## config.mk

```make
export PLATFORM = ihp-sg13g2
export DESIGN_NAME = sig_dump
export DESIGN_NICKNAME = d
export VERILOG_FILES = /design/src/rtl/sig_dump.sv
export SDC_FILE = /design/constraint.sdc
export NUM_CORES = 1
export LEC_CHECK = 0
export ABC_AREA = 1
export BUFFER_PORTS_ARGS = -buffer_cell sg13g2_buf_1
export CORE_ASPECT_RATIO = 0.75
export CORE_MARGIN = 30
export CORE_UTILIZATION = 47
export CTS_CLUSTER_DIAMETER = 50
export DETAILED_ROUTE_END_ITERATION = 7
export MAX_ROUTING_LAYER = Metal4
export PLACE_DENSITY = 0.76
export SLEW_MARGIN = 30
export SYNTH_ARGS = -nofsm -noshare
export SYNTH_HDL_FRONTEND = slang
export SYNTH_SLANG_ARGS = --single-unit
export TNS_END_PERCENT = 10
```

## constraint.sdc

```tcl
create_clock -name clk -period 2.65 [get_ports clk]
set_input_delay 0.3975 -clock clk [delete_from_list [all_inputs] [get_ports clk]]
set_output_delay 0.3975 -clock clk [all_outputs]
set_load 0.01 [all_outputs]
```

## src/rtl/sig_dump.sv

```systemverilog
// sig_dump: snoops core data-memory writes for a completion flag at TOHOST_ADDR.
// Once the flag arrives, it halts the core and streams every signature word
// in [SIG_BEGIN, SIG_END) out over a valid/ready interface.
//
// Ports
//   clk, rst              single clock, synchronous active-high reset
//   mem_we/waddr/wdata    snooped core write port (input only)
//   halt                  freeze request to the core, sticky after trigger
//   rd_en/rd_addr/rd_data second read port; data returns one cycle after rd_en
//   tx_valid/tx_data      output stream, held until tx_ready
//   tx_ready              downstream accept
//   done                  whole signature sent, sticky until reset
//
// Build option
//   SIG_DUMP_HDR_EN  when defined, a word-count header word is sent before the
//                    signature words.
module sig_dump #(
   parameter logic [31:0] SIG_BEGIN   = 32'h00005000,
   parameter logic [31:0] SIG_END     = 32'h00008000,
   parameter logic [31:0] TOHOST_ADDR = 32'h00005000
) (
   input  logic        clk,
   input  logic        rst,
   input  logic        mem_we,
   input  logic [31:0] mem_waddr,
   input  logic [31:0] mem_wdata,
   output logic        halt,
   output logic        rd_en,
   output logic [31:0] rd_addr,
   input  logic [31:0] rd_data,
   output logic        tx_valid,
   output logic [31:0] tx_data,
   input  logic        tx_ready,
   output logic        done
);

`ifdef SIG_DUMP_HDR_EN
   typedef enum logic [2:0] {StIdle, StRead, StWait, StSend, StDone, StHdr} state_e;
   localparam logic [31:0] NumWords = (SIG_END - SIG_BEGIN) >> 2;
`else
   typedef enum logic [2:0] {StIdle, StRead, StWait, StSend, StDone} state_e;
`endif

   localparam bit Empty = (SIG_BEGIN == SIG_END);

   state_e      state_q;
   logic [31:0] ptr_q;
   logic [31:0] ptr_next;
   logic        trigger;

   assign trigger  = mem_we && (mem_waddr == TOHOST_ADDR) && (mem_wdata == 32'h1);
   assign ptr_next = ptr_q + 32'd4;

   // All outputs are registered and updated together with the state, so each
   // state's outputs are already valid in the first cycle spent in it.
   always_ff @(posedge clk) begin
      if (rst) begin
         state_q  <= StIdle;
         ptr_q    <= '0;
         halt     <= 1'b0;
         rd_en    <= 1'b0;
         rd_addr  <= '0;
         tx_valid <= 1'b0;
         tx_data  <= '0;
         done     <= 1'b0;
      end else begin
         case (state_q)
            StIdle: begin
               if (trigger) begin
                  halt  <= 1'b1;
                  ptr_q <= SIG_BEGIN;
`ifdef SIG_DUMP_HDR_EN
                  state_q  <= StHdr;
                  tx_valid <= 1'b1;
                  tx_data  <= NumWords;
`else
                  if (Empty) begin
                     state_q <= StDone;
                     done    <= 1'b1;
                  end else begin
                     state_q <= StRead;
                     rd_en   <= 1'b1;
                     rd_addr <= SIG_BEGIN;
                  end
`endif
               end
            end
`ifdef SIG_DUMP_HDR_EN
            StHdr: begin
               if (tx_ready) begin
                  tx_valid <= 1'b0;
                  if (Empty) begin
                     state_q <= StDone;
                     done    <= 1'b1;
                  end else begin
                     state_q <= StRead;
                     rd_en   <= 1'b1;
                     rd_addr <= ptr_q;
                  end
               end
            end
`endif
            StRead: begin
               rd_en   <= 1'b0;
               state_q <= StWait;
            end
            StWait: begin
               // rd_data is valid now, one cycle after the rd_en cycle
               tx_data  <= rd_data;
               tx_valid <= 1'b1;
               state_q  <= StSend;
            end
            StSend: begin
               if (tx_ready) begin
                  tx_valid <= 1'b0;
                  ptr_q    <= ptr_next;
                  // Full-width equality: the pointer never runs past SIG_END
                  if (ptr_next == SIG_END) begin
                     state_q <= StDone;
                     done    <= 1'b1;
                  end else begin
                     state_q <= StRead;
                     rd_en   <= 1'b1;
                     rd_addr <= ptr_next;
                  end
               end
            end
            StDone: begin
               halt     <= 1'b1;
               done     <= 1'b1;
               rd_en    <= 1'b0;
               tx_valid <= 1'b0;
            end
            default: state_q <= StIdle;
         endcase
      end
   end

endmodule

```

## ihp-sg13g2_excerpts/config.mk

```make
# From ihp-sg13g2/config.mk (excerpt)
# A value set with ?= is a default, which the design's own settings replace.
export DONT_USE_CELLS += \
sg13g2_lgcp_1 \
sg13g2_sighold \
sg13g2_slgcp_1 \
sg13g2_dfrbp_2
export IO_PLACER_V ?= Metal2
export IO_PLACER_H ?= Metal3
export CORE_MARGIN ?= 17.5
export PLACE_DENSITY ?= 0.65
export MIN_ROUTING_LAYER    ?= Metal2
export MAX_ROUTING_LAYER    ?= Metal5
```

## ihp-sg13g2_excerpts/tech.lef

```lef
# From ihp-sg13g2/lef/sg13g2_tech.lef (excerpt)
LAYER Metal1
  TYPE ROUTING ;
  DIRECTION HORIZONTAL ;
  PITCH 0.42 ;
  WIDTH 0.16 ;
END Metal1
LAYER Metal2
  TYPE ROUTING ;
  DIRECTION VERTICAL ;
  PITCH 0.48 ;
  WIDTH 0.20 ;
END Metal2
LAYER Metal3
  TYPE ROUTING ;
  DIRECTION HORIZONTAL ;
  PITCH 0.42 ;
  WIDTH 0.20 ;
END Metal3
LAYER Metal4
  TYPE ROUTING ;
  DIRECTION VERTICAL ;
  PITCH 0.48 ;
  WIDTH 0.20 ;
END Metal4
LAYER Metal5
  TYPE ROUTING ;
  DIRECTION HORIZONTAL ;
  PITCH 0.42 ;
  WIDTH 0.20 ;
END Metal5
# From ihp-sg13g2/lef/sg13g2_stdcell.lef (excerpt)
SITE CoreSite
  CLASS CORE ;
  SIZE 0.48 BY 3.78 ;
END CoreSite
```

## ihp-sg13g2_excerpts/setRC.tcl

```tcl
# From ihp-sg13g2/setRC.tcl (excerpt)
# kohm/um and pF/um, for estimates until the routed wires are extracted.
set_layer_rc -layer Metal2 -resistance 2.53519E-03 -capacitance 1.69121E-04
set_layer_rc -layer Metal3 -resistance 1.54329E-03 -capacitance 1.82832E-04
set_layer_rc -layer Metal4 -resistance 6.31424E-04 -capacitance 1.66454E-04
set_layer_rc -layer Metal5 -resistance 6.84051E-04 -capacitance 8.57431E-05
set_wire_rc -signal -resistance 2.07259E-03 -capacitance 1.73072E-04
set_wire_rc -clock -resistance 2.48603E-03 -capacitance 1.44812E-04
```

## ihp-sg13g2_excerpts/cells.lib

```liberty
/* Parts of the Liberty data used for synthesis and timing (excerpt, values as in the source). It
   holds, for a selection of cell families, the type with the most total area after synthesis of the
   first run. Some cells of the worst setup path after layout of the first run are included. Delay
   tables are given for some arcs of that path. Further tables are examples, with their first few
   index points only. Other cells, attributes and tables are omitted. */
/* ihp-sg13g2/lib/sg13g2_stdcell_typ_1p20V_25C.lib */
library (sg13g2_stdcell_typ_1p20V_25C) {
  delay_model : table_lookup;
  capacitive_load_unit (1,pf);
  leakage_power_unit : "1pW";
  time_unit : "1ns";
  voltage_unit : "1V";
  nom_temperature : 25;
  nom_voltage : 1.2;
  operating_conditions (sg13g2_stdcell_typ_1p20V_25C) {
    process : 1;
    temperature : 25;
    voltage : 1.2;
  }
  power_lut_template (POWER_7x7ds1) {
    variable_1 : input_transition_time;
    variable_2 : total_output_net_capacitance;
  }
  lu_table_template (TIMING_DELAY_7x7ds1) {
    variable_1 : input_net_transition;
    variable_2 : total_output_net_capacitance;
  }
  power_lut_template (passive_POWER_7x1ds1) {
    variable_1 : input_transition_time;
  }
  cell (sg13g2_a21oi_1) {
    area : 9.072;
    cell_leakage_power : 114.477;
    pin (Y) {
      direction : "output";
      function : "!((A1*A2)+B1)";
      internal_power () {
        related_pin : "B1";
        rise_power (POWER_7x7ds1) {
          index_1 ("0.0186, 0.0966");
          index_2 ("0.001, 0.0234");
          values ( \
            "0.00220478, 0.00264468", \
            "0.00214634, 0.00240001" \
          );
        }
      }
    }
    pin (A1) {
      direction : "input";
      capacitance : 0.00301392;
    }
    pin (A2) {
      direction : "input";
      capacitance : 0.00304949;
    }
    pin (B1) {
      direction : "input";
      capacitance : 0.00287829;
    }
  }
  cell (sg13g2_buf_1) {
    area : 7.2576;
    pin (X) {
      direction : "output";
      function : "A";
      timing () {
        related_pin : "A";
        timing_sense : positive_unate;
        timing_type : combinational;
        cell_fall (TIMING_DELAY_7x7ds1) {
          index_1 ("0.0186, 0.0966, 0.174, 0.3294, 0.6408, 1.263, 2.5074");
          index_2 ("0.001, 0.0234, 0.039, 0.0648, 0.108, 0.18, 0.3");
          values ( \
            "0.0526983, 0.107891, 0.142774, 0.200168, 0.296146, 0.455843, 0.722237", \
            "0.0854813, 0.142136, 0.177085, 0.234525, 0.330515, 0.491617, 0.756459", \
            "0.105421, 0.163464, 0.198522, 0.256115, 0.352066, 0.511884, 0.778005", \
            "0.132725, 0.194589, 0.229552, 0.287209, 0.383192, 0.54323, 0.809102", \
            "0.16867, 0.237272, 0.27227, 0.32979, 0.425438, 0.585066, 0.851331", \
            "0.212305, 0.292907, 0.329177, 0.387075, 0.482603, 0.641712, 0.908017", \
            "0.262584, 0.362418, 0.402889, 0.463657, 0.559591, 0.719389, 0.985341" \
          );
        }
      }
    }
    pin (A) {
      direction : "input";
      capacitance : 0.00226339;
    }
  }
  cell (sg13g2_dfrbpq_1) {
    area : 48.9888;
    cell_leakage_power : 510.516;
    pin (Q) {
      direction : "output";
      function : "IQ";
    }
    pin (CLK) {
      direction : "input";
      capacitance : 0.00276968;
      internal_power () {
        rise_power (passive_POWER_7x1ds1) {
          index_1 ("0.0186, 0.0966, 0.174");
          values ( \
            "0.0110468, 0.0106605, 0.0106869" \
          );
        }
      }
    }
    pin (D) {
      direction : "input";
      capacitance : 0.00141962;
    }
    pin (RESET_B) {
      direction : "input";
      capacitance : 0.00508666;
    }
    ff (IQ,IQN) {
      clear : "RESET_B'";
      clocked_on : "CLK";
      next_state : "D";
    }
  }
  cell (sg13g2_inv_1) {
    area : 5.4432;
    cell_leakage_power : 63.0032;
    pin (Y) {
      direction : "output";
      function : "!(A)";
    }
    pin (A) {
      direction : "input";
      capacitance : 0.00286745;
    }
  }
  cell (sg13g2_nand2_1) {
    area : 7.2576;
    cell_leakage_power : 81.2456;
    pin (Y) {
      direction : "output";
      function : "!(A*B)";
      timing () {
        related_pin : "A";
        timing_sense : negative_unate;
        timing_type : combinational;
        cell_fall (TIMING_DELAY_7x7ds1) {
          index_1 ("0.0186, 0.0966, 0.174, 0.3294, 0.6408, 1.263, 2.5074");
          index_2 ("0.001, 0.0234, 0.039, 0.0648, 0.108, 0.18, 0.3");
          values ( \
            "0.0301493, 0.124142, 0.187883, 0.29313, 0.469409, 0.762919, 1.25192", \
            "0.0529312, 0.165599, 0.230177, 0.335584, 0.511926, 0.805905, 1.2946", \
            "0.0657727, 0.201198, 0.27019, 0.377409, 0.55381, 0.84744, 1.33675", \
            "0.083334, 0.257155, 0.338092, 0.455491, 0.636576, 0.930417, 1.41947", \
            "0.108238, 0.339725, 0.442995, 0.58445, 0.789091, 1.09727, 1.58804", \
            "0.142924, 0.458353, 0.594399, 0.778627, 1.03151, 1.38982, 1.91688", \
            "0.191579, 0.617376, 0.80621, 1.05328, 1.38733, 1.84044, 2.47157" \
          );
        }
      }
    }
    pin (A) {
      direction : "input";
      capacitance : 0.00288593;
    }
    pin (B) {
      direction : "input";
      capacitance : 0.00297812;
    }
  }
  cell (sg13g2_o21ai_1) {
    area : 9.072;
    cell_leakage_power : 126.64;
    pin (Y) {
      direction : "output";
      function : "!((A1+A2)*B1)";
    }
    pin (A1) {
      direction : "input";
      capacitance : 0.00337155;
    }
    pin (A2) {
      direction : "input";
      capacitance : 0.0033406;
    }
    pin (B1) {
      direction : "input";
      capacitance : 0.00320963;
    }
  }
}
```

# Word-level counts from Yosys, hierarchy flattened
# Index checks and enable logic that the tools add are counted.
word_totals:
  output_inout_bits: 68
  word_cells: 57
  input_bits: 100
  reg_bits: 103
classes:
  n_addsub: 1
  n_eq_ne: 11
  n_reduce_logical: 16
  mux: 20
  n_bitwise: 1
op_table:
  columns: ["op", "n"]
  rows:
  - ["32-bit two-way mux", 4]
  - ["32-bit one-hot mux with 2 select lines", 2]
  - ["32-bit by 3-bit adder with 32-bit output, second input constant", 1]
  - ["32-bit by 1-bit == test with 1-bit output, second input constant", 1]
  - ["32-bit by 15-bit == test with 1-bit output, second input constant", 1]
  - ["32-bit by 16-bit == test with 1-bit output, second input constant", 1]
  - ["3-bit one-hot mux with 5 select lines", 1]
  - ["3-bit two-way mux", 3]
  - ["3-bit AND reduction", 3]
  - ["2-bit != test, second input constant", 4]
  - ["4-bit AND reduction", 2]
  - ["3-bit by 2-bit == test with 1-bit output, second input constant", 2]
  - ["1-bit two-way mux", 6]
  - ["1-bit one-hot mux with 3 select lines", 2]
  - ["2-bit nonzero test", 3]
  - ["3-bit nonzero test", 2]
  - ["1-bit one-hot mux with 2 select lines", 2]
  - ["2-bit AND reduction", 2]
  - ["3-bit by 1-bit == test with 1-bit output, second input constant", 1]
  - ["3-bit == test, second input constant", 1]
  - ["3-bit zero test", 1]
  - ["1-bit logical AND", 2]
  - ["2-bit OR reduction", 1]
  - ["1-bit inverter", 1]

# Longest topological paths before layout
# Gate-level depths: netlist of the first run.
logic_depth:
  word_depth: 5
  depth_mapped: 24
  depth_no_buf: 23

# Least setup slack after synthesis of the first run
# No wires, ideal clock.
synth_path:
  kind: "flip-flop to flip-flop"
  startpoint: "register ptr_q[4]"
  endpoint: "register rd_addr[10]"
  setup_slack_ps: 5
  n_path_buf: 1
  stages_incl_launch_ff: 21
  arrival_ps: 2517
  t_required_ps: 2522
  setup_ps: 128
  path_cell_list: "dfrbpq_1 -> inv_1 -> nor3_2 -> nand4_1 -> nor3_2 -> nand4_1 -> nor3_2 -> nand4_1 -> nor3_2 -> nand4_1 -> nor3_2 -> nand3_1 -> nor2_2 -> nand3_1 -> nand2_1 -> nor2b_2 -> nand3_1 -> nand2_2 -> buf_8 -> nand2_2 -> a21oi_2"
synth_between:
  elab_chain_len: 4
synth_lines:
  columns: ["element", "line", "source"]
  rows:
  - ["from (decl)", "47", "logic [31:0] ptr_q;"]
  - ["from (signal assigned)", "116", "ptr_q <= ptr_next;"]
  - ["32-bit by 3-bit adder with 32-bit output (*)", "52", "assign ptr_next = ptr_q + 32'd4;"]
  - ["32-bit by 16-bit == test with 1-bit output / 32-bit two-way mux (equally long branches)", "118", "if (ptr_next == SIG_END) begin"]
  - ["2-bit != test (no source line) / 32-bit two-way mux (equally long branches)", null, null]
  - ["4-bit AND reduction (no source line) / 32-bit one-hot mux with 2 select lines (equally long branches)", null, null]
  - ["to (signal assigned)", "124", "rd_addr <= ptr_next;"]
  - ["to (decl)", "29", "output logic [31:0] rd_addr,"]
# Every way passes the cells marked *; elsewhere a longest branch is shown, timed or not. The select of a mux whose other input is x is not followed.
# A chain may end at the register's enable or synchronous reset.

# Worst setup path in the final report of the first run
layout_path:
  startpoint: "register ptr_q[2]"
  endpoint: "register rd_addr[9]"
# Same word-level chain as after synthesis.

# The excerpt's cells in the synthesized netlist of the first run
synth_cells_by_type:
  columns: ["lib_cell", "n", "area_um2"]
  rows:
  - ["dfrbpq_1", 103, 5045.8]
  - ["a21oi_1", 76, 689.5]
  - ["nand2_1", 71, 515.3]
  - ["inv_1", 71, 386.5]
  - ["o21ai_1", 38, 344.7]
  - ["buf_1", 26, 188.7]
  - ["types not in the excerpt (23)", 187, 2066.6]
  - ["all cells", 572, 9237.1]

# Cell delays on the worst setup path of the routed design of the first run
# Extracted parasitics: loads include the wires, and delays are computed at the effective capacitance, not at the whole load.
layout_path_start:
  kind: "flip-flop to flip-flop"
  launch_clk_at_ns: 0.2976
layout_arcs:
  columns: ["lib_cell", "arc", "edges", "input_wire_delay_ns", "in_slew_ns", "load_pF", "arc_delay_ns"]
  rows:
  - ["dfrbpq_2", "CLK to Q", "rise to rise", 0.0000, 0.0299, 0.0104, 0.1877]
  - ["nand2_2", "B to Y", "rise to fall", 0.0001, 0.0355, 0.0122, 0.0637]
  - ["nor3_2", "A to Y", "fall to rise", 0.0002, 0.0494, 0.0084, 0.1130]
  - ["nand4_1", "A to Y", "rise to fall", 0.0001, 0.0888, 0.0094, 0.1506]
  - ["buf_2", "A to X", "fall to fall", 0.0001, 0.1406, 0.0130, 0.1276]
  - ["nor3_2", "C to Y", "fall to rise", 0.0002, 0.0360, 0.0087, 0.0863]
  - ["nand4_1", "A to Y", "rise to fall", 0.0001, 0.0895, 0.0098, 0.1537]
  - ["buf_1", "A to X", "fall to fall", 0.0000, 0.1440, 0.0038, 0.1050]
  - ["buf_1", "A to X", "fall to fall", 0.0000, 0.0264, 0.0042, 0.0640]
  - ["buf_1", "A to X", "fall to fall", 0.0000, 0.0232, 0.0043, 0.0627]
  - ["buf_1", "A to X", "fall to fall", 0.0000, 0.0232, 0.0037, 0.0613]
  - ["buf_1", "A to X", "fall to fall", 0.0000, 0.0217, 0.0052, 0.0643]
  - ["[... 7 more ...]", null, null, null, null, null, null]
  - ["nand2_1", "A to Y", "rise to fall", 0.0001, 0.0738, 0.0049, 0.0648]
  - ["nor2_1", "A to Y", "fall to rise", 0.0000, 0.0480, 0.0048, 0.0737]
  - ["nand2_1", "A to Y", "rise to fall", 0.0000, 0.0641, 0.0036, 0.0557]
  - ["nor2b_1", "A to Y", "fall to rise", 0.0000, 0.0403, 0.0063, 0.0742]
  - ["nand2_2", "A to Y", "rise to fall", 0.0001, 0.0716, 0.0065, 0.0557]
  - ["nor2b_2", "A to Y", "fall to rise", 0.0001, 0.0402, 0.0071, 0.0552]
  - ["nand3_1", "A to Y", "rise to fall", 0.0000, 0.0495, 0.0091, 0.1047]
  - ["nand2_2", "A to Y", "fall to rise", 0.0001, 0.1090, 0.0258, 0.0912]
  - ["buf_8", "A to X", "rise to rise", 0.0003, 0.0767, 0.0553, 0.1050]
  - ["buf_16", "A to X", "rise to rise", 0.0015, 0.0414, 0.0688, 0.0798]
  - ["nand2_2", "A to Y", "rise to fall", 0.0022, 0.0310, 0.0097, 0.0508]
  - ["a21oi_2", "A1 to Y", "fall to rise", 0.0001, 0.0426, 0.0058, 0.0646]
layout_capture:
  arrival_ns: 3.0521
  t_required_ns: 2.8123
  setup_slack_ns: -0.2398

==> results of run 1 <==
## cell type report
type | count | area (sq um) | area share
clock buffers | 17 | 749 | 0.0589
inverters | 71 | 388 | 0.0305
multi-input cells | 367 | 3560 | 0.280
repair buffers | 278 | 2170 | 0.171
clock inverters | 9 | 49.0 | 0.00385
flip-flops and latches | 103 | 5050 | 0.397
tie cells | 103 | 748 | 0.0588
## worst max-delay path by stage
| stage | endpoint | start |
|---|---|---|
| 3_3_place_gp | rd_addr[12] | ptr_q[5] |
| 6_report | rd_addr[9] | ptr_q[2] |
| 4_1_cts | rd_addr[10] | ptr_q[3] |
| 3_5_place_dp | rd_addr[9] | ptr_q[5] |
| 2_1_floorplan | rd_addr[10] | ptr_q[4] |
| 5_1_grt | rd_addr[9] | ptr_q[2] |
## power breakdown
| group | switching, mW | internal (mW) |
|---|---|---|
| Combinational | 0.700 | 0.458 |
| Sequential | 0.0775 | 2.43 |
| Clock | 0.454 | 0.913 |
## synthesized netlist by cell type, drive strengths merged
library cell	number
o21ai	38
buf	30
or4	1
nand3	17
tiehi	1
nor4	17
a221oi	1
nand3b	2
a21o	4
nor3	19
nor2b	4
nand2b	6
nand2	102
xnor2	4
or2	1
nand4	15
and2	2
a21oi	104
nor2	28
dfrbpq	103
inv	71
xor2	2
## per-stage QoR
stage	area, sq um	utilization	hold slack [ns]
after floorplan	9980	-	0.265
after global placement	11400	0.587	0.274
after detailed placement	11400	0.587	0.278
after CTS	12600	0.648	0.287
after global routing	12700	0.652	0.287
final	12700	0.652	0.284
## registers in the layout, indices dropped and copies added (netlist names)
signal and count:
ptr_q 32, rd_addr 32, tx_data 32, state_q 3
done 1, halt 1, rd_en 1, tx_valid 1
## repair_timing
action                     CTS  global route
gates cloned                 0             0
gates resized for setup      8            14
pin swaps                    1            11
setup endpoints to repair   32            40
setup buffers               45             8
## cells by family after synthesis
group	Yosys count	share of synthesized area
simple gates	214	0.210
compound gates	147	0.163
flops	103	0.546
buf+inv	101	0.0709
xor+xnor	6	0.00943
other cells	1	0.000786
## routing by layer
metal,GRT usage,share of wire,vias up
Metal5,-,0,-
Metal4,0.000213,0.031,0
Metal3,0.115,0.42,152
Metal2,0.200,0.55,2298
Metal1,-,-,2635
## critical path: cells and delay by family, from the launching register on
family,cells,cell delay [ns]
AO/OA/AOI/OAI,2,0.16
buffers and inverters,10,0.82
flip-flops,1,0.19
AND/OR/NAND/NOR,18,1.55
## cells in the final DEF (no fill, tap or decap), types with 17 or more instances in the layout
master and instances:
nor4_1 17, buf_1 262, nand2_2 34, a21oi_2 30, nand2_1 68, buf_16 18
nand3_1 17, dfrbpq_1 101, o21ai_1 38, a21oi_1 74, inv_1 79, nor2_1 24
tiehi 103
==> qor.csv, run 1 <==
stage,metric,value,unit
pwr,power density over the cells,396,nW/um^2
placement,dpl hpwl,19.2,mm
drt,DRC viols,0,
pwr,maximum vdd drop,6.31,mV
placement,Placed Cells,873,
synthesis,number of synthesized register bits,103,
timing,FMAX,346,MHz
timing,setup ws final,-0.240,ns
die,chip width,222,um
placement,post-place setup slack,-0.102,ns
clock_network,"Hold-fix buffers, CTS",0,
synthesis,post-synth top area share,0.546,
clock_network,worst skew pair latency,0.30,ns
finish,Fillers,965,
worst_hold_path,min-delay worst type,reg -> reg,
drt,Routed Antenna Nets,0,
clock_network,Clock transition at path regs,0.03,ns
global_routing,initial antenna violation count,0,
worst_hold_path,hold path start,tx_data[5],
timing,skew final,0.00851,ns
die,Core Area,19500,sq um
run_status,status,"complete, but fails checks",
drt,vias per cell,5.36,
setup_path,Reg2Reg Setup Slack,-0.24,ns
timing,TNS Setup,-6.70,ns
timing,fin crit share,1.09,
die,I/O pins,168,
die,well tap count,0,
finish,P&R area growth vs syn,37.7,%
die,Vert. Die Dim,181,um
timing,Final Max Slew Viols,0,
clock_network,CTS buffer count,17,
synthesis,synth unique cells,29,
timing,final period demand of the worst path,2.89,ns
placement,IO buf count,167,
synthesis,Avg Inst Size Synth,16.1,sq um
setup_path,Worst Setup Path Type,reg -> reg,
finish,Finished Layout Cells,948,
placement,routability cong.,0.773,
synthesis,post-synth top area cell,dfrbpq_1,
die,Core Rows,32,
drt,Iteration-0 DRC Markers,287,
setup_path,Worst EP arrival,3.05,ns
synthesis,register area share after synthesis,0.546,
global_routing,vias in the first global route,5203,
clock_network,Max Buffers Root-to-Sink,2,
synthesis,Ys Warns,1,
setup_path,CP max stage delay,0.19,ns
global_routing,first-pass GRT wire length,35.4,mm
drt,Wirelength per Cell,25.0,um
die,die area,40300,sq um
clock_network,CTS tree,built,
drt,Routed Metal4 length,735,um
drt,final WL,23.7,mm
clock_network,Root Driver,buf_8,
setup_path,FF-to-FF End,rd_addr[9],
setup_path,Crit path required time,2.81,ns
global_routing,grt ovf,0,
pwr,Static Leak,497,nW
timing,Fin. Hold Viols,0,
worst_hold_path,hold endpoint,tx_data[5],
setup_path,CP max FO,8,
setup_path,Critical Path End Type,register,
flow_run,MaxCap Viol Count,0,
drt,first-pass iteration count of the detailed router,4,
setup_path,Startpoint Class,register,
worst_hold_path,Hold Crit Depth,2,
timing,unrepaired setup endpoints after global routing,yes,
global_routing,all-layer global routing usage,0.106,
run_status,failing checks,"fanout limit, setup timing",
finish,share of cells above drive strength 1,0.117,
pwr,total power,5.04,mW
setup_path,R2R cell count,30,
timing,relative slew slack,0.899,
timing,worst-margin pin slew,0.252,ns
drt,Via Count,5085,
timing,Setup-failing EPs final,37,
timing,max-fanout violation count,1,
finish,n_diodes,0,
synthesis,Post-Syn Area,9240,sq um
finish,Nets,1041,
setup_path,slowest CP cell,dfrbpq_2,
setup_path,FF-to-FF Start,ptr_q[2],
die,Initial Utilization,0.473,
drt,Metal3 routed WL,9.90,mm
drt,WL Metal2,13.1,mm
global_routing,largest net degree at the start of global routing,17,
clock_network,# clock sinks,103,
synthesis,Synth area leaders,"dfrbpq_1, a21oi_1, nand2_1",
clock_network,H-Tree Level Count,4,
setup_path,"most used cell, CP",buf_1,
synthesis,Synth Instances,572,
(Power assumes the default switching activity.)
==> inputs of run 2 (changes only) <==
CAP_MARGIN = 20   (was default)
CORE_ASPECT_RATIO = default   (was 0.75)
CORE_UTILIZATION = 57   (was 47)
PLACE_DENSITY = 0.87   (was 0.76)
clock period = 3.7 ns   (was 2.65 ns; I/O delays follow)
==> run 2 against run 1 <==
The flow finishes with violations (fanout limit); flip-flop and latch count unchanged; critical path depth is 9 lower; cell area shrank 8.0%; sequential power decreased by 29%; sequential share of layout area is 3.4 points higher; clock skew down 0.00082 ns.
==> qor.csv, run 2 (synthesis gave the netlist of run 1 again) <==
stage,metric,value,unit,change
timing,relative slew slack,0.887,,-0.0126
setup_path,critical-path cell list,"inv_1, nor3_2, nand4_1, nor3_2, nand4_1, buf_2, nor3_2, nand4_1, nor3_2, nand4_1, nor3_2, nand3_1, nor2_2, nand3_1, xor2_1, nand3_1, nand2_2, buf_2, buf_1, nand2_2, a21oi_2",,
drt,vias per cell,5.35,,-0.32%
setup_path,Worst Setup Path Type,reg -> reg,,
setup_path,slowest CP cell,nand4_1,,
flow_run,MaxCap Viol Count,0,,unchanged
pwr,power density over the cells,263,nW/um^2,-34%
timing,worst-margin pin slew,0.284,ns,+0.0316 ns
placement,post-place setup slack,0.282,ns,+0.384 ns
timing,Setup-failing EPs final,0,,-100%
timing,FMAX,291,MHz,-16%
global_routing,grt ovf,0,,unchanged
drt,WL Metal2,11.6,mm,-11%
setup_path,Top Family by Delay on Critical Path,simple AND/OR/NAND/NOR gates,,
finish,Nets,975,,-6.3%
finish,most frequent cells in the layout,"buf_1, dfrbpq_1, tiehi",,
timing,setup ws final,0.267,ns,+0.507 ns
die,well tap count,0,,unchanged
timing,Final Max Slew Viols,0,,unchanged
drt,Routed Metal4 length,710,um,-3.4%
setup_path,"most used cell, CP",nor3_2,,
setup_path,CP max stage delay,0.29,ns,+0.10 ns
global_routing,all-layer global routing usage,0.115,,+0.00932
timing,Fin. Hold Viols,0,,unchanged
setup_path,Reg2Reg Setup Slack,0.27,ns,+0.51 ns
drt,Wirelength per Cell,25.2,um,+0.92%
clock_network,# clock sinks,103,,unchanged
setup_path,Bufs and invs on worst path,4,,-6
die,Core Rows,33,,+3.1%
pwr,maximum vdd drop,9.05,mV,+43%
setup_path,Critical Path End Type,register,,
timing,max-fanout violation count,1,,unchanged
global_routing,first-pass GRT wire length,33.8,mm,-4.7%
clock_network,Clock transition at path regs,0.04,ns,about the same
finish,P&R area growth vs syn,26.6,%,
global_routing,vias in the first global route,4837,,-7.0%
drt,Via Count,4716,,-7.3%
global_routing,initial antenna violation count,0,,unchanged
clock_network,CTS tree,built,,
die,Vert. Die Dim,187,um,+3.2%
drt,first-pass iteration count of the detailed router,4,,unchanged
setup_path,CP max FO,8,,unchanged
timing,skew final,0.00768,ns,-0.000822 ns
drt,Routed Antenna Nets,0,,unchanged
placement,routability cong.,0.806,,+4.2%
setup_path,Crit path required time,3.91,ns,+1.10 ns
setup_path,Startpoint Class,register,,
drt,Metal3 routed WL,9.97,mm,+0.75%
worst_hold_path,min-delay worst type,reg -> reg,,
pwr,Static Leak,315,nW,-36%
finish,Fillers,696,,-28%
placement,placed inst area,11200,sq um,-1.9%
drt,final WL,22.3,mm,-6.1%
finish,"most common cell after layout, fill and taps aside",buf_1,,
clock_network,H-Tree Level Count,4,,unchanged
timing,final period demand of the worst path,3.43,ns,+0.543 ns
die,I/O pins,168,,unchanged
placement,IO buf count,167,,unchanged
timing,TNS Setup,0,ns,+6.70 ns
setup_path,Worst EP arrival,3.64,ns,+0.59 ns
die,die area,35100,sq um,-13%
finish,n_diodes,0,,unchanged
drt,DRC viols,0,,unchanged
placement,dpl hpwl,18.7,mm,-2.4%
die,chip width,187,um,-16%
clock_network,Max Buffers Root-to-Sink,2,,unchanged
clock_network,worst skew pair latency,0.34,ns,+0.04 ns
finish,share of cells above drive strength 1,0.0986,,-0.0184
timing,fin crit share,0.928,,-0.163
run_status,failing checks,fanout limit,,
run_status,status,"complete, but fails checks",,
finish,largest registers in the final layout,"ptr_q: 32 flops, rd_addr: 32 flops, tx_data: 32 flops",,
global_routing,largest net degree at the start of global routing,17,,unchanged
clock_network,"Hold-fix buffers, CTS",0,,unchanged
clock_network,Root Driver,buf_4,,
die,Core Area,15800,sq um,-19%
finish,design area,11700,sq um,-8.0%
die,Initial Utilization,0.584,,+0.111
clock_network,CTS buffer count,17,,unchanged
drt,Iteration-0 DRC Markers,230,,-20%
[run 2: routing by layer]
metal	vias to the layer above	global-route usage	part of all wire
Metal1	2491	-	-
Metal2	2098	0.205	0.52
Metal3	127	0.135	0.45
Metal4	0	0	0.032
Metal5	-	-	0
[run 2: final timing paths]
path,end,start,cells past startpoint
worst max-delay path,rd_addr[19],ptr_q[4],21
worst min register to register,tx_data[20],tx_data[20],2
worst max register to register,rd_addr[19],ptr_q[4],21
worst min-delay path,tx_data[20],tx_data[20],2
[run 2: where the power goes]
part	internal [mW]	switching (mW)	total [mW]
Sequential	1.74	0.0548	1.79
Combinational	0.206	0.462	0.668
Clock	0.334	0.282	0.616
[run 2: repair_timing]
action / CTS / global route
endpoints found under the setup margin: 0 / 18
setup buffers: 0 / 3
gates resized for setup: 0 / 1
[run 2: worst min-delay path: cells and delay by family (launching register included)]
family,cells,cell delay [ns]
AOI/OAI and AO/OA,1,0.04
buffers and inverters,1,0.03
DFF,1,0.18
[run 2: layout make-up]
cell class	count	area, sq um	share of cell area
tie	103	748	0.0639
sequential	103	5050	0.431
clock buffer	17	392	0.0335
timing repair buffer	212	1540	0.132
multi-input combinational	367	3530	0.302
inverter	71	386	0.0330
clock inverter	9	49.0	0.00419
[run 2: stage by stage]
step                      utilization  power, mW  hold WS [ns]  instances
after floorplan                     -       2.25         0.265        674
after global routing            0.740       3.21         0.299        882
final                           0.740       3.08         0.282        882
after detailed placement        0.710       2.47         0.277        853
after CTS                       0.738       3.09         0.288        879
after global placement          0.710       2.44         0.274        853
==> inputs of run 3 (changes only) <==
RECOVER_POWER = 50   (was default)
==> run 3 against run 2 <==
The run still ends with fanout limit unresolved; combinational power is essentially flat; count of clock-buffer cells in the layout stayed put; core utilization is essentially flat; cell area about the same; critical path depth is the same; global-route usage unchanged; die area is the same; final cell count is the same; sequential power is essentially flat; via count rose by 0.19%; routed wire length about the same; largest cell class unchanged; largest power group unchanged; highest routed layer unchanged.
==> qor.csv, run 3 (synthesis gave the netlist of run 1 again) <==
stage,metric,value,unit,change
clock_network,H-Tree Level Count,4,,unchanged
placement,dpl hpwl,18.7,mm,unchanged
finish,P&R area growth vs syn,26.6,%,about the same
timing,TNS Setup,0,ns,unchanged
placement,placed inst area,11200,sq um,unchanged
timing,skew final,0.00804,ns,+0.000356 ns
placement,post-place setup slack,0.282,ns,unchanged
setup_path,slowest CP cell,nand4_1,,
pwr,maximum vdd drop,9.04,mV,-0.12%
finish,Nets,975,,unchanged
timing,worst-margin pin slew,0.313,ns,+0.0292 ns
finish,"most common cell after layout, fill and taps aside",buf_1,,
finish,Fillers,697,,+0.14%
die,die area,35100,sq um,unchanged
drt,first-pass iteration count of the detailed router,4,,unchanged
die,I/O pins,168,,unchanged
timing,final period demand of the worst path,3.43,ns,-0.00120 ns
die,Vert. Die Dim,187,um,unchanged
clock_network,Clock transition at path regs,0.04,ns,about the same
drt,final WL,22.3,mm,about the same
drt,Wirelength per Cell,25.2,um,about the same
drt,Via Count,4725,,+0.19%
finish,Finished Layout Cells,882,,unchanged
drt,Iteration-0 DRC Markers,232,,+0.87%
finish,largest registers in the final layout,"ptr_q: 32 flops, rd_addr: 32 flops, tx_data: 32 flops",,
clock_network,Root Driver,buf_4,,
drt,DRC viols,0,,unchanged
setup_path,Worst Setup Path Type,reg -> reg,,
worst_hold_path,min-delay worst type,reg -> reg,,
pwr,power density over the cells,263,nW/um^2,about the same
die,well tap count,0,,unchanged
global_routing,grt ovf,0,,unchanged
clock_network,CTS tree,built,,
pwr,Static Leak,315,nW,about the same
timing,Final Max Slew Viols,0,,unchanged
global_routing,largest net degree at the start of global routing,17,,unchanged
timing,relative slew slack,0.875,,-0.0116
placement,IO buf count,167,,unchanged
finish,n_diodes,0,,unchanged
die,Core Area,15800,sq um,unchanged
setup_path,Worst EP arrival,3.64,ns,about the same
run_status,status,"complete, but fails checks",,
setup_path,CP max FO,8,,unchanged
drt,Routed Antenna Nets,0,,unchanged
timing,setup ws final,0.268,ns,+0.00120 ns
timing,Fin. Hold Viols,0,,unchanged
setup_path,critical-path cell list,"inv_1, nor3_2, nand4_1, nor3_2, nand4_1, buf_2, nor3_2, nand4_1, nor3_2, nand4_1, nor3_2, nand3_1, nor2_2, nand3_1, xor2_1, nand3_1, nand2_2, buf_2, buf_1, nand2_2, a21oi_2",,
placement,routability cong.,0.806,,unchanged
setup_path,"most used cell, CP",nor3_2,,
finish,most frequent cells in the layout,"buf_1, dfrbpq_1, tiehi",,
global_routing,initial antenna violation count,0,,unchanged
timing,max-fanout violation count,1,,unchanged
setup_path,Critical Path End Type,register,,
timing,Setup-failing EPs final,0,,unchanged
global_routing,first-pass GRT wire length,33.8,mm,unchanged
timing,FMAX,291,MHz,about the same
setup_path,Startpoint Class,register,,
placement,Placed Cells,853,,unchanged
timing,fin crit share,0.928,,about the same
clock_network,worst skew pair latency,0.34,ns,about the same
die,Initial Utilization,0.584,,unchanged
flow_run,MaxCap Viol Count,0,,unchanged
clock_network,# clock sinks,103,,unchanged
finish,Util after Layout,0.740,,about the same
finish,design area,11700,sq um,about the same
drt,vias per cell,5.36,,+0.19%
global_routing,all-layer global routing usage,0.115,,unchanged
finish,share of cells above drive strength 1,0.0975,,-0.00113
run_status,failing checks,fanout limit,,
setup_path,Crit path required time,3.91,ns,about the same
die,Core Rows,33,,unchanged
die,chip width,187,um,unchanged
clock_network,Max Buffers Root-to-Sink,2,,unchanged
global_routing,vias in the first global route,4837,,unchanged
clock_network,CTS buffer count,17,,unchanged
setup_path,CP max stage delay,0.29,ns,about the same
[run 3: cell count changes in the layout (fill, tap and decap cells not counted)]
| cell | previous run | this run |
|---|---|---|
| nor2_2 | 2 | 1 |
| nor2_1 | 26 | 27 |
[run 3: worst max-delay path, delay by kind of cell (launching register included)]
family,cells,cell delay [ns]
buffers and inverters,4,0.58
XOR/XNOR,1,0.18
AND/OR/NAND/NOR,15,2.29
AO/OA/AOI/OAI,1,0.07
flip-flops,1,0.21
[run 3: routing by layer]
metal   vias to the layer above  track usage  routed length (um)
Metal4                        0            0                 710
Metal5                        -            -                   0
Metal2                     2102        0.205               11600
Metal3                      130        0.135                9960
Metal1                     2493            -                   -
[run 3: worst paths after layout]
| path | start | end | slack [ns] | cells past startpoint |
|---|---|---|---|---|
| worst max-delay path | ptr_q[4] | rd_addr[19] | 0.27 | 21 |
| worst min register to register | tx_data[20] | tx_data[20] | 0.28 | 2 |
| worst max register to register | ptr_q[4] | rd_addr[19] | 0.27 | 21 |
| worst min-delay path | tx_data[20] | tx_data[20] | 0.28 | 2 |
[run 3: area by class of cell]
| cell class | instances | area, sq um | share of cell area |
|---|---|---|---|
| multi-input combinational | 367 | 3530 | 0.302 |
| sequential | 103 | 5050 | 0.432 |
| clock buffer | 17 | 392 | 0.0335 |
| inverter | 71 | 386 | 0.0331 |
| timing repair buffer | 212 | 1540 | 0.132 |
| tie | 103 | 748 | 0.0639 |
| clock inverter | 9 | 49.0 | 0.00419 |
[run 3: power breakdown]
part / internal, mW / switching (mW) / total, mW
registers: 1.74 / 0.0549 / 1.79
logic: 0.206 / 0.460 / 0.666
clock network: 0.334 / 0.282 / 0.616
total: 2.28 / 0.797 / 3.08
[run 3: metrics by stage]
| step | power, mW | hold WS, ns |
|---|---|---|
| after global routing | 3.21 | 0.299 |
| after detailed placement | 2.47 | 0.277 |
| final | 3.08 | 0.282 |
| after floorplan | 2.25 | 0.265 |
| after global placement | 2.44 | 0.274 |
| after CTS | 3.09 | 0.288 |
[run 3: what timing repair did]
| action | CTS | global route |
|---|---|---|
| endpoints found under the setup margin | 0 | 18 |
| hold buffers | 0 | 0 |
| gates resized for setup | 0 | 1 |
| setup buffers | 0 | 3 |
